===== src/rtl/bcd_addsub_seq.sv =====
// Sequential packed-BCD adder/subtractor: one digit per cycle, LSD first, with a
// tens-complement fix-up pass for negative differences. Optional macro: BCD_INPUT_CHECK_EN.
module bcd_addsub_seq #(
    parameter int DIGITS = 3
) (
    input  logic                clk,
    input  logic                rst,
    input  logic                start,
    input  logic                op,
    input  logic [4*DIGITS-1:0] x,
    input  logic [4*DIGITS-1:0] y,
    output logic                busy,
    output logic                done,
    output logic [4*DIGITS-1:0] result,
    output logic                negative,
    output logic                carry
`ifdef BCD_INPUT_CHECK_EN
    ,
    output logic                error
`endif
);

    localparam int W = 4 * DIGITS;
    localparam logic [3:0] LAST_IDX = 4'(DIGITS - 1);

    typedef enum logic [1:0] {
        IDLE = 2'd0,
        CALC = 2'd1,
        FIX  = 2'd2,
        DONE = 2'd3
    } state_t;

    // Nines complement of one BCD digit.
    function automatic logic [3:0] nines(input logic [3:0] d);
        return 4'd9 - d;
    endfunction

    // Single decimal digit add with carry; returns {carry_out, digit}.
    function automatic logic [4:0] digit_add(input logic [3:0] a, input logic [3:0] b,
                                             input logic cin);
        logic [4:0] sum;
        sum = {1'b0, a} + {1'b0, b} + {4'd0, cin};
        if (sum > 5'd9) begin
            return {1'b1, 4'(sum - 5'd10)};
        end else begin
            return {1'b0, sum[3:0]};
        end
    endfunction

    // Selects digit i from a packed BCD word.
    function automatic logic [3:0] digit_at(input logic [W-1:0] v, input logic [3:0] i);
        logic [3:0] d;
        d = 4'd0;
        for (int k = 0; k < DIGITS; k++) begin
            if (i == 4'(k)) begin
                d = v[4*k +: 4];
            end else begin
                d = d;
            end
        end
        return d;
    endfunction

`ifdef BCD_INPUT_CHECK_EN
    // True when any digit of the word is outside 0..9.
    function automatic logic has_bad_digit(input logic [W-1:0] v);
        logic bad;
        bad = 1'b0;
        for (int k = 0; k < DIGITS; k++) begin
            bad = bad | (v[4*k +: 4] > 4'd9);
        end
        return bad;
    endfunction
`endif

    state_t         state_r;
    state_t         next_state_s;
    logic [W-1:0]   x_r;
    logic [W-1:0]   y_r;
    logic [W-1:0]   res_r;
    logic           op_r;
    logic           c_r;
    logic           neg_r;
    logic           carry_fin_r;
    logic [3:0]     idx_r;
    logic [3:0]     op_a_s;
    logic [3:0]     op_b_s;
    logic [4:0]     dsum_s;
    logic           last_s;
    logic           accept_s;
    logic           done_go_s;
`ifdef BCD_INPUT_CHECK_EN
    logic           bad_s;
    logic           err_r;
    logic [3:0]     wait_r;
`endif

    assign last_s   = (idx_r == LAST_IDX);
    assign accept_s = (state_r == IDLE) && start;

`ifdef BCD_INPUT_CHECK_EN
    assign bad_s     = has_bad_digit(x) | has_bad_digit(y);
    // An invalid capture parks in DONE until the normal add latency has elapsed.
    assign done_go_s = (state_r == DONE) && (wait_r == 4'd0);
`else
    assign done_go_s = (state_r == DONE);
`endif

    // Digit datapath operands: CALC adds x and (nines of) y, FIX complements the stored result.
    always_comb begin
        op_a_s = 4'd0;
        op_b_s = 4'd0;
        case (state_r)
            CALC: begin
                op_a_s = digit_at(x_r, idx_r);
                op_b_s = op_r ? nines(digit_at(y_r, idx_r)) : digit_at(y_r, idx_r);
            end
            FIX: begin
                op_a_s = nines(digit_at(res_r, idx_r));
                op_b_s = 4'd0;
            end
            default: begin
                op_a_s = 4'd0;
                op_b_s = 4'd0;
            end
        endcase
        dsum_s = digit_add(op_a_s, op_b_s, c_r);
    end

    // Next-state logic.
    always_comb begin
        next_state_s = state_r;
        case (state_r)
            IDLE: begin
                if (start) begin
`ifdef BCD_INPUT_CHECK_EN
                    next_state_s = bad_s ? DONE : CALC;
`else
                    next_state_s = CALC;
`endif
                end else begin
                    next_state_s = IDLE;
                end
            end
            CALC: begin
                if (last_s) begin
                    next_state_s = (op_r && !dsum_s[4]) ? FIX : DONE;
                end else begin
                    next_state_s = CALC;
                end
            end
            FIX: begin
                if (last_s) begin
                    next_state_s = DONE;
                end else begin
                    next_state_s = FIX;
                end
            end
            DONE: begin
                if (done_go_s) begin
                    next_state_s = IDLE;
                end else begin
                    next_state_s = DONE;
                end
            end
            default: next_state_s = IDLE;
        endcase
    end

    // State register.
    always_ff @(posedge clk) begin
        if (rst) begin
            state_r <= IDLE;
        end else begin
            state_r <= next_state_s;
        end
    end

    // Operand capture, digit index, running carry and result accumulation.
    always_ff @(posedge clk) begin
        if (rst) begin
            x_r         <= '0;
            y_r         <= '0;
            res_r       <= '0;
            op_r        <= 1'b0;
            c_r         <= 1'b0;
            neg_r       <= 1'b0;
            carry_fin_r <= 1'b0;
            idx_r       <= 4'd0;
`ifdef BCD_INPUT_CHECK_EN
            err_r       <= 1'b0;
            wait_r      <= 4'd0;
`endif
        end else begin
            case (state_r)
                IDLE: begin
                    if (start) begin
                        x_r         <= x;
                        y_r         <= y;
                        op_r        <= op;
                        c_r         <= op;
                        idx_r       <= 4'd0;
                        res_r       <= '0;
                        neg_r       <= 1'b0;
                        carry_fin_r <= 1'b0;
`ifdef BCD_INPUT_CHECK_EN
                        err_r       <= bad_s;
                        wait_r      <= bad_s ? 4'(DIGITS) : 4'd0;
`endif
                    end
                end
                CALC, FIX: begin
                    for (int k = 0; k < DIGITS; k++) begin
                        if (idx_r == 4'(k)) begin
                            res_r[4*k +: 4] <= dsum_s[3:0];
                        end
                    end
                    c_r <= dsum_s[4];
                    if (last_s) begin
                        idx_r <= 4'd0;
                        if (state_r == CALC) begin
                            carry_fin_r <= op_r ? 1'b0 : dsum_s[4];
                            // A borrow out of the top digit means y > x: seed the complement pass.
                            if (op_r && !dsum_s[4]) begin
                                neg_r <= 1'b1;
                                c_r   <= 1'b1;
                            end
                        end
                    end else begin
                        idx_r <= idx_r + 4'd1;
                    end
                end
                DONE: begin
`ifdef BCD_INPUT_CHECK_EN
                    if (wait_r != 4'd0) begin
                        wait_r <= wait_r - 4'd1;
                    end
`endif
                end
                default: begin
                    idx_r <= 4'd0;
                end
            endcase
        end
    end

    // Registered outputs: results load on the done edge and hold until the next one.
    always_ff @(posedge clk) begin
        if (rst) begin
            busy     <= 1'b0;
            done     <= 1'b0;
            result   <= '0;
            negative <= 1'b0;
            carry    <= 1'b0;
`ifdef BCD_INPUT_CHECK_EN
            error    <= 1'b0;
`endif
        end else begin
            busy <= (next_state_s != IDLE);
            done <= done_go_s;
            if (done_go_s) begin
`ifdef BCD_INPUT_CHECK_EN
                if (err_r) begin
                    result   <= '0;
                    negative <= 1'b0;
                    carry    <= 1'b0;
                    error    <= 1'b1;
                end else begin
                    result   <= res_r;
                    negative <= neg_r;
                    carry    <= carry_fin_r;
                    error    <= 1'b0;
                end
`else
                result   <= res_r;
                negative <= neg_r;
                carry    <= carry_fin_r;
`endif
            end
`ifdef BCD_INPUT_CHECK_EN
            else if (accept_s) begin
                error <= 1'b0;
            end
`endif
        end
    end

endmodule


===== config.mk =====
export PLATFORM = ihp-sg13g2
export DESIGN_NAME = bcd_addsub_seq
export DESIGN_NICKNAME = d
export VERILOG_FILES = /design/src/rtl/bcd_addsub_seq.sv
export SDC_FILE = /design/constraint.sdc
export NUM_CORES = 1
export LEC_CHECK = 0
export BUFFER_PORTS_ARGS = -buffer_cell sg13g2_buf_2
export CORE_AREA = 20 20 129 132
export DETAILED_ROUTE_END_ITERATION = 7
export DIE_AREA = 0 0 149 152
export PLACE_DENSITY = 0.91
export SYNTH_ARGS = -nofsm -noshare
export SYNTH_HDL_FRONTEND = slang
export SYNTH_SLANG_ARGS = --single-unit

===== constraint.sdc =====
create_clock -name clk -period 2 [get_ports clk]
set_input_delay 0.2 -clock clk [delete_from_list [all_inputs] [get_ports clk]]
set_output_delay 0.2 -clock clk [all_outputs]
set_load 0.01 [all_outputs]

# Yosys cells after proc, flatten, opt, wreduce, memory -nomap -nowiden
# Index checks and enable logic that the tools add are counted.
# op_classes
n_addsub,6
mul,0
div,0
magnitude_cmp,1
n_eq_ne,11
shift,0
n_mux,42
bitwise_logic,0
reduce_logical,14
# op_table
operator,count
$mux 4,18
$pmux 12 s2,1
$pmux 4 s2,2
$mux 1,14
$mux 12,1
$ne 2x2->1 const B,6
$reduce_and 3->1,3
$pmux 2 s4,1
$sub 4x4->4 const A,2
$pmux 1 s2,3
$add 4x4->5,1
$add 5x1->5,1
$gt 5x4->1 const B,1
$mux 5,1
$reduce_and 5->1,1
$add 4x1->4 const B,1
$eq 2x2->1 const B,2
$eq 4x1->1 const B,1
$eq 4x2->1 const B,1
$logic_not 4->1,1
$reduce_and 2->1,2
$reduce_and 4->1,1
$reduce_bool 2->1,2
$sub 4x4->4 const B,1
other kinds (6),6
# word_totals
regBits,62
latch_bits,0
mem_bits_rw,0
mem_bits_ro,0
input_bits,28
n_memories,0

# Longest topological paths before layout
# Gate-level depths: netlist of the first run.
# logic_depth
word_depth,18
mapped_depth,14
depth_no_buf,10

# Least setup slack after synthesis of the first run
# No wires, ideal clock.
# synth_path
kind,reg-to-reg
from,register idx_r[0]
to,register res_r[1]
arrival_time_ns,1.641
t_required_ns,1.871
setup_slack_ns,0.231
stages_incl_launch_ff,13
synth_period_minus_slack_ns,1.769
path_cell_list,dfrbpq_1 > buf_8 > mux2_2 > and2_1 > or4_2 > a22oi_1 > a221oi_1 > buf_2 > or3_2 > a21oi_2 > o21ai_1 > a221oi_1 > o21ai_1
# synth_via
elab_chain_cells,14
elab_cells_between_ends,28
classes_between,add/sub: 5; order compare: 1; eq/ne: 3; mux: 17; reduce/logical: 2
# synth_lines
item,line_no,text
"start, declared",85,logic [3:0] idx_r;
"start signal, assigned",230,idx_r <= idx_r + 4'd1;
$logic_not 4->1,"55, 214",
$mux 4 (3 in series),55,if (i == 4'(k)) begin
$mux 4,113,case (state_r)
$sub 4x4->4,35,return 4'd9 - d;
$mux 4,116,"op_b_s = op_r ? nines(digit_at(y_r, idx_r)) : digit_at(y_r, idx_r);"
$mux 4,113,
$add 4x4->5,42,"sum = {1'b0, a} + {1'b0, b} + {4'd0, cin};"
$add 5x1->5,42,
$sub 4x4->4 / $gt 5x4->1 (equally long branches),"44, 43",
$mux 5,43,if (sum > 5'd9) begin
$mux 4,214,if (idx_r == 4'(k)) begin
$pmux 12 s2,195,case (state_r)
"end signal, assigned by index",215,res_r[4*k +: 4] <= dsum_s[3:0];
"end, declared",80,logic [W-1:0] res_r;
# Several ways; a longest one is shown, not always the timed one. The select of a mux whose other input is x is not followed.
# A chain may end at the register's enable or synchronous reset.

# Worst setup path after layout of the first run
# layout_path
from,register idx_r[0]
to,register carry_fin_r
# layout_via
elab_chain_cells,16
elab_cells_between_ends,29
classes_between,add/sub: 4; order compare: 1; eq/ne: 3; mux: 19; reduce/logical: 2
# layout_lines
item,line_no,text
$logic_not 4->1,55,
$mux 4 (3 in series),55,
$mux 4,113,
$sub 4x4->4,35,
$mux 4,116,
$mux 4,113,
$add 4x4->5,42,
$add 5x1->5,42,
$gt 5x4->1,43,
$mux 5,43,
$mux 1,222,carry_fin_r <= op_r ? 1'b0 : dsum_s[4];
$mux 1,221,if (state_r == CALC) begin
$mux 1,219,if (last_s) begin
$pmux 1 s2,195,
"end signal, assigned",222,
"end, declared",84,logic carry_fin_r;
# Several ways; a longest one is shown, not always the timed one. The select of a mux whose other input is x is not followed.

==> results.sh, run 1 <==
export IMPL_fp_row_count=28
export IMPL_placed_cell_area_sq_um=7570
export IMPL_finalSetupViolCount=0
export IMPL_fin_util_pct=71.7
export IMPL_clkSinkCount=62
export IMPL_ys_ff_latch=62
export IMPL_drt_iter0_markers=298
export IMPL_syn_cell_area_sq_um=6810
export IMPL_period_minus_slack_ns=1.97
export IMPL_grt_setup_unrepaired="true"
export IMPL_nets=641
export IMPL_drc=0
export IMPL_syn_to_final_growth_pct=20.8
export IMPL_root_buffer="buf_4"
export IMPL_tightest_slew_ns=0.266
export IMPL_num_vias=3708
export IMPL_fin_area_sq_um=8230
export IMPL_avgViaCountPerCell=6.05
export IMPL_worstSetupEndpointType="register"
export IMPL_drive_gt1_share_pct=16.6
export IMPL_clkTransAtPathRegs_ns=0.03
export IMPL_routedWlPerCell_um=22.2
export IMPL_synth_area_leaders="dfrbpq_1, nand2_1, a21oi_1"
export IMPL_maxCapViolCount=0
export IMPL_drv_fanout=1
export IMPL_finalHoldViolations=0
export IMPL_final_cells=613
export IMPL_r2r_start="idx_r[0]$_SDFFE_PP0P_"
export IMPL_initial_core_util_pct=59.4
export IMPL_clockBufferDepth=2
export IMPL_ant_nets=0
export IMPL_firstDrtPassIters=5
export IMPL_cellPowerDensity_nw_per_um2=363
export IMPL_synthFlopType="dfrbpq_1"
export IMPL_place_congestion=0.510
export IMPL_synth_cell_types=39
export IMPL_peakVddDrop_v=0.00678
export IMPL_p_leak_nw=253
export IMPL_syn_instance_count=458
export IMPL_synth_top_cell_area_share_pct=44.6
export IMPL_r2r_end="carry_fin_r$_SDFFE_PP0P_"
export IMPL_grt_remaining_overflow=0
export IMPL_cp_required_ns=2.21
export IMPL_die_h_um=152
export IMPL_grt_pass1_wl_mm=21.3
export IMPL_yosysTopAreaCell="dfrbpq_1"
export IMPL_max_slew_margin_pct=89.4
export IMPL_grt_pass1_vias=3538
export IMPL_numPortBuffers=43
export IMPL_grt_use_total_pct=8.12
export IMPL_violations="max-fanout violations"
export IMPL_cts_buffers=17
export IMPL_synth_warnings=1
export IMPL_crit_end="carry_fin_r$_SDFFE_PP0P_"
export IMPL_nWellTaps=0
export IMPL_antenna_found_initial=0
export IMPL_cts_tree="done"
export IMPL_htree_levels=4
export IMPL_coreArea_sq_um=11500
export IMPL_min_path_type="in -> reg"
export IMPL_fill_cells=520
export IMPL_fmax_mhz=507
export IMPL_ys_seq_area_share_pct=44.6
export IMPL_crit_type="reg -> reg"
export IMPL_rrSetupSlack_ns=0.03
export IMPL_antenna_cells=0
export IMPL_crit_fanout=8
export IMPL_hpwl_mm=10.3
export IMPL_critPathLaunch="idx_r[0]$_SDFFE_PP0P_"
export IMPL_drt_total_wl_mm=13.6
export IMPL_min_period_over_period_pct=98.5
export IMPL_ios=44
export IMPL_synth_most_common_cell="nand2_1"
export IMPL_grt_start_max_net_pins=17
export IMPL_r2r_cells=14
export IMPL_critPathLaunchType="register"
export IMPL_yosys_top_cells_count="nand2_1, dfrbpq_1, a21oi_1"
export IMPL_clk_latency_ns=0.33
export IMPL_dieWidth_um=149
export IMPL_die_area_sq_um=22600
export IMPL_finClkSkew_ns=0.00443
export IMPL_slew_violations=0
export IMPL_synth_area_per_cell_sq_um=14.9
export IMPL_status="complete, but fails checks"
export IMPL_dp_cells=574
export IMPL_worstPathArrival_ns=2.18
==> power by group <==
part / switching, mW / internal [mW]
Combinational: 0.160 / 0.109
Clock: 0.356 / 0.605
Sequential: 0.0226 / 1.73
==> layout make-up <==
cell class | count | area [sq um] | area share (%)
tie cells | 62 | 450 | 5.47
multi-input cells | 347 | 3320 | 40.3
inverters | 14 | 83.5 | 1.01
clock inverters | 2 | 10.9 | 0.132
clock buffers | 17 | 392 | 4.76
repair buffers | 109 | 931 | 11.3
flip-flops and latches | 62 | 3040 | 37.0
==> kinds of logic (layout without fill, tap and decap cells) <==
kind of cell	after synthesis	count (layout)	synth area share [%]
other	1	62	0.107
and+or+nand+nor	218	218	26.9
buffers and inverters	48	142	7.38
muxes	14	14	3.75
xor gates and xnor gates	4	4	0.852
DFF	62	62	44.6
AOI/OAI and AO/OA	111	111	16.4
==> layout by cell type, fill, tap and decap left out, types with 2 or more instances in the layout <==
master	count
o21ai_1	24
nor3_2	2
a22oi_1	11
nand2_2	2
a21oi_1	56
nor2b_2	2
and3_1	3
nor4_2	3
a221oi_1	13
nand2b_1	7
nand4_1	6
or2_1	6
or3_2	2
nand2_1	107
tiehi	62
nor2_1	27
nor3_1	4
a21o_1	4
dfrbpq_2	3
xnor2_1	3
inv_1	14
nand3_1	16
and2_1	13
mux2_2	2
buf_1	51
dfrbpq_1	59
and4_1	3
a21oi_2	3
mux2_1	12
nor2b_1	7
buf_4	2
buf_8	18
buf_2	55
nor2_2	2
==> critical path, cell delays in order, from the launching register on <==
cell and delay (ns):
dfrbpq_2 0.23, nor3_2 0.15, buf_1 0.12, nand3_1 0.09, a21o_1 0.15, nand4_1 0.08, buf_1 0.09, buf_1 0.09
a21oi_2 0.09, and2_2 0.13, a221oi_1 0.17, buf_2 0.14, buf_1 0.08, nand4_1 0.14, a21oi_1 0.10
==> sequential cells by signal (all words and copies together), names as in the netlist <==
| signal | cells |
|---|---|
| busy | 1 |
| c_r | 1 |
| carry | 1 |
| carry_fin_r | 1 |
| done | 1 |
| idx_r | 4 |
| neg_r | 1 |
| negative | 1 |
| op_r | 1 |
| res_r | 12 |
| result | 12 |
| state_r | 2 |
| x_r | 12 |
| y_r | 12 |
==> per-stage QoR <==
step	hold WS (ns)	setup TNS, ns	worst slack, ns	total power, mW
floorplan	0.273	0	0.231	1.95
global placement	0.285	0	0.0627	2.00
detailed placement	0.287	-0.156	-0.0625	2.01
CTS	0.0192	0	0.0226	2.98
global route	0.00833	-0.335	-0.0590	3.09
finish	0.0346	0	0.0291	2.99
==> routing by layer <==
layer	track usage [%]	up-vias	wire [um]
Metal3	11.7	185	5360
Metal2	21.3	1656	7190
Metal5	0	-	0
Metal4	0.538	0	1050
Metal1	-	1867	-
==> worst min-delay path by stage <==
stage,startpoint,endpoint,slack [ns],depth (start not counted)
2_1_floorplan,carry_fin_r$_SDFFE_PP0P_,carry$_SDFFE_PP0P_,0.27,2
3_3_place_gp,result[2]$_SDFFE_PP0P_,result[2]$_SDFFE_PP0P_,0.28,2
3_5_place_dp,carry_fin_r$_SDFFE_PP0P_,carry_fin_r$_SDFFE_PP0P_,0.29,2
4_1_cts,rst,neg_r$_SDFFE_PP0P_,0.02,2
5_1_grt,rst,neg_r$_SDFFE_PP0P_,0.008,2
6_report,x[10],x_r[10]$_SDFFE_PP0P_,0.03,3
==> timing repair <==
| action | in CTS | in global routing |
|---|---|---|
| hold buffers | 0 | 0 |
| endpoints found under the setup margin | 5 | 13 |
| setup buffers | 4 | 16 |
| cloned | 0 | 0 |
| pin swaps | 2 | 25 |
| gates resized for setup | 0 | 25 |
Note: power is estimated with default switching activity, not from simulation.
==> inputs of run 2 (changes only) <==
==> constraint.sdc (replaced) <==
create_clock -name clk -period 1.88 [get_ports clk]
set_input_delay 0.188 -clock clk [delete_from_list [all_inputs] [get_ports clk]]
set_output_delay 0.188 -clock clk [all_outputs]
set_load 0.01 [all_outputs]
==> run 2 against run 1 <==
  * The run ends with max-fanout violations, negative setup slack unresolved
  * Clock-buffer cell count unchanged
  * Fmax increased by 0.15%
  * Sequential cell count unchanged
  * Utilization increased by 1.7 points
  * Non-clock buffer count increased by 22
  * Clock power increased by 5%
  * Global-route usage about the same
  * Sequential power increased by 6%
  * Clock skew increased by 0.0072 ns
  * Total power increased by 6.3%
  * Largest cell class unchanged
==> results.sh, run 2 (synthesis results as in run 1) <==
export IMPL_status="complete, but fails checks"
export IMPL_violations="max-fanout violations, negative setup slack"
export IMPL_antenna_cells=0
export IMPL_crit_fanout=5
export IMPL_antenna_found_initial=0
export IMPL_routedWlPerCell_um=21.9
export IMPL_htree_levels=4
export IMPL_ant_nets=0
export IMPL_clkSinkCount=62
export IMPL_fin_area_sq_um=8420
export IMPL_whs_ns=0.0247
export IMPL_p_leak_nw=239
export IMPL_finClkSkew_ns=0.0116
export IMPL_critPathMaxStageDelay_ns=0.23
export IMPL_avgViaCountPerCell=5.90
export IMPL_firstDrtPassIters=5
export IMPL_crit_chain="buf_8 -> mux2_1 -> a22oi_1 -> xor2_1 -> a21oi_1 -> buf_1 -> and3_1 -> o21ai_1 -> o21ai_1 -> a221oi_1 -> buf_2 -> a21oi_1"
export IMPL_grt_start_max_net_pins=17
export IMPL_slew_violations=0
export IMPL_place_congestion=0.509
export IMPL_num_vias=3744
export IMPL_clockBufferDepth=2
export IMPL_placed_cell_area_sq_um=7710
export IMPL_numPortBuffers=43
export IMPL_drive_gt1_share_pct=15.1
export IMPL_grt_pass1_wl_mm=20.9
export IMPL_min_path_type="in -> reg"
export IMPL_tightest_slew_ns=0.256
export IMPL_worstPathArrival_ns=2.18
export IMPL_drc=0
export IMPL_setup_ws_ns=-0.0880
export IMPL_worstSetupEndpointType="register"
export IMPL_cellPowerDensity_nw_per_um2=377
export IMPL_grt_setup_unrepaired="true"
export IMPL_layout_commonest_cell="nand2_1"
export IMPL_grt_use_total_pct=8.08
export IMPL_nets=663
export IMPL_period_minus_slack_ns=1.97
export IMPL_drv_fanout=1
export IMPL_final_cells=635
export IMPL_syn_to_final_growth_pct=23.6
export IMPL_drt_iter0_markers=261
export IMPL_fin_util_pct=73.3
export IMPL_peakVddDrop_v=0.00803
export IMPL_finalSetupViolCount=9
export IMPL_grt_pass1_vias=3486
export IMPL_fill_cells=535
export IMPL_coreArea_sq_um=11500
export IMPL_clk_latency_ns=0.34
export IMPL_crit_type="reg -> reg"
export IMPL_ios=44
export IMPL_fmax_mhz=508
export IMPL_fp_row_count=28
export IMPL_max_slew_margin_pct=89.8
export IMPL_crit_buf_inv=3
export IMPL_finalPower_mw=3.17
export IMPL_root_buffer="buf_4"
export IMPL_grt_remaining_overflow=0
export IMPL_hpwl_mm=10.8
export IMPL_critPathLaunchType="register"
export IMPL_mostFrequentLayoutCells="nand2_1, buf_1, tiehi, dfrbpq_1, a21oi_1"
export IMPL_drt_total_wl_mm=13.9
export IMPL_maxCapViolCount=0
export IMPL_min_period_over_period_pct=105
export IMPL_critPathTopFamily="compound AO/OA/AOI/OAI gates"
export IMPL_finalHoldViolations=0
export IMPL_die_h_um=152
export IMPL_nWellTaps=0
export IMPL_cts_buffers=17
export IMPL_cts_tree="done"
export IMPL_dp_cells=590
export IMPL_initial_core_util_pct=59.4
export IMPL_die_area_sq_um=22600
export IMPL_dieWidth_um=149
export IMPL_cp_required_ns=2.09
export IMPL_clkTransAtPathRegs_ns=0.03
export IMPL_worst_path_max_delay_cell="dfrbpq_2"
[run 2: power by group]
| part | total, mW | switching (mW) | internal (mW) |
|---|---|---|---|
| registers | 1.87 | 0.0243 | 1.85 |
| logic | 0.296 | 0.172 | 0.124 |
| clock network | 1.01 | 0.363 | 0.644 |
[run 2: routing by layer]
layer   track usage [%]  wire length (um)
Metal3             12.0              5470
Metal2             21.2              7550
Metal5                0                 0
Metal4           0.0597               862
[run 2: area by class of cell]
| class | instances | area [sq um] | share of cell area, % |
|---|---|---|---|
| Clock inverter | 2 | 10.9 | 0.129 |
| Clock buffer | 17 | 392 | 4.65 |
| Sequential cell | 62 | 3040 | 36.2 |
| Multi-Input combinational cell | 347 | 3290 | 39.1 |
| Timing Repair Buffer | 131 | 1150 | 13.7 |
| Tie cell | 62 | 450 | 5.34 |
| Inverter | 14 | 79.8 | 0.948 |
[run 2: worst register-to-register path, stage by stage (launching register included)]
cell,delay [ns]
dfrbpq_2,0.23
buf_8,0.10
mux2_1,0.16
a22oi_1,0.16
xor2_1,0.20
a21oi_1,0.18
buf_1,0.11
and3_1,0.09
o21ai_1,0.11
o21ai_1,0.11
a221oi_1,0.20
buf_2,0.15
a21oi_1,0.06
[run 2: per-stage QoR]
step,TNS [ns],setup WS (ns)
2_1_floorplan,0,0.111
3_3_place_gp,0,0.00190
3_5_place_dp,-0.618,-0.0833
4_1_cts,0,0.00252
5_1_grt,-1.41,-0.206
6_report,-0.428,-0.0880
[run 2: final timing paths]
kind | start | end | slack (ns) | cells after the start
max | idx_r[1]$_SDFFE_PP0P_ | res_r[10]$_SDFFE_PP0P_ | -0.09 | 12
min | y[9] | y_r[9]$_SDFFE_PP0P_ | 0.02 | 3
max reg2reg | idx_r[1]$_SDFFE_PP0P_ | res_r[10]$_SDFFE_PP0P_ | -0.09 | 12
min reg2reg | result[11]$_SDFFE_PP0P_ | result[11]$_SDFFE_PP0P_ | 0.29 | 2
[run 2: repair_timing]
action	4_1_cts	5_1_grt
endpoints found under the setup margin	10	13
setup buffers	2	19
resized for setup	7	11
hold buffers	0	6
cloned	0	0
endpoints found under the hold margin	0	7
pin swaps	9	15
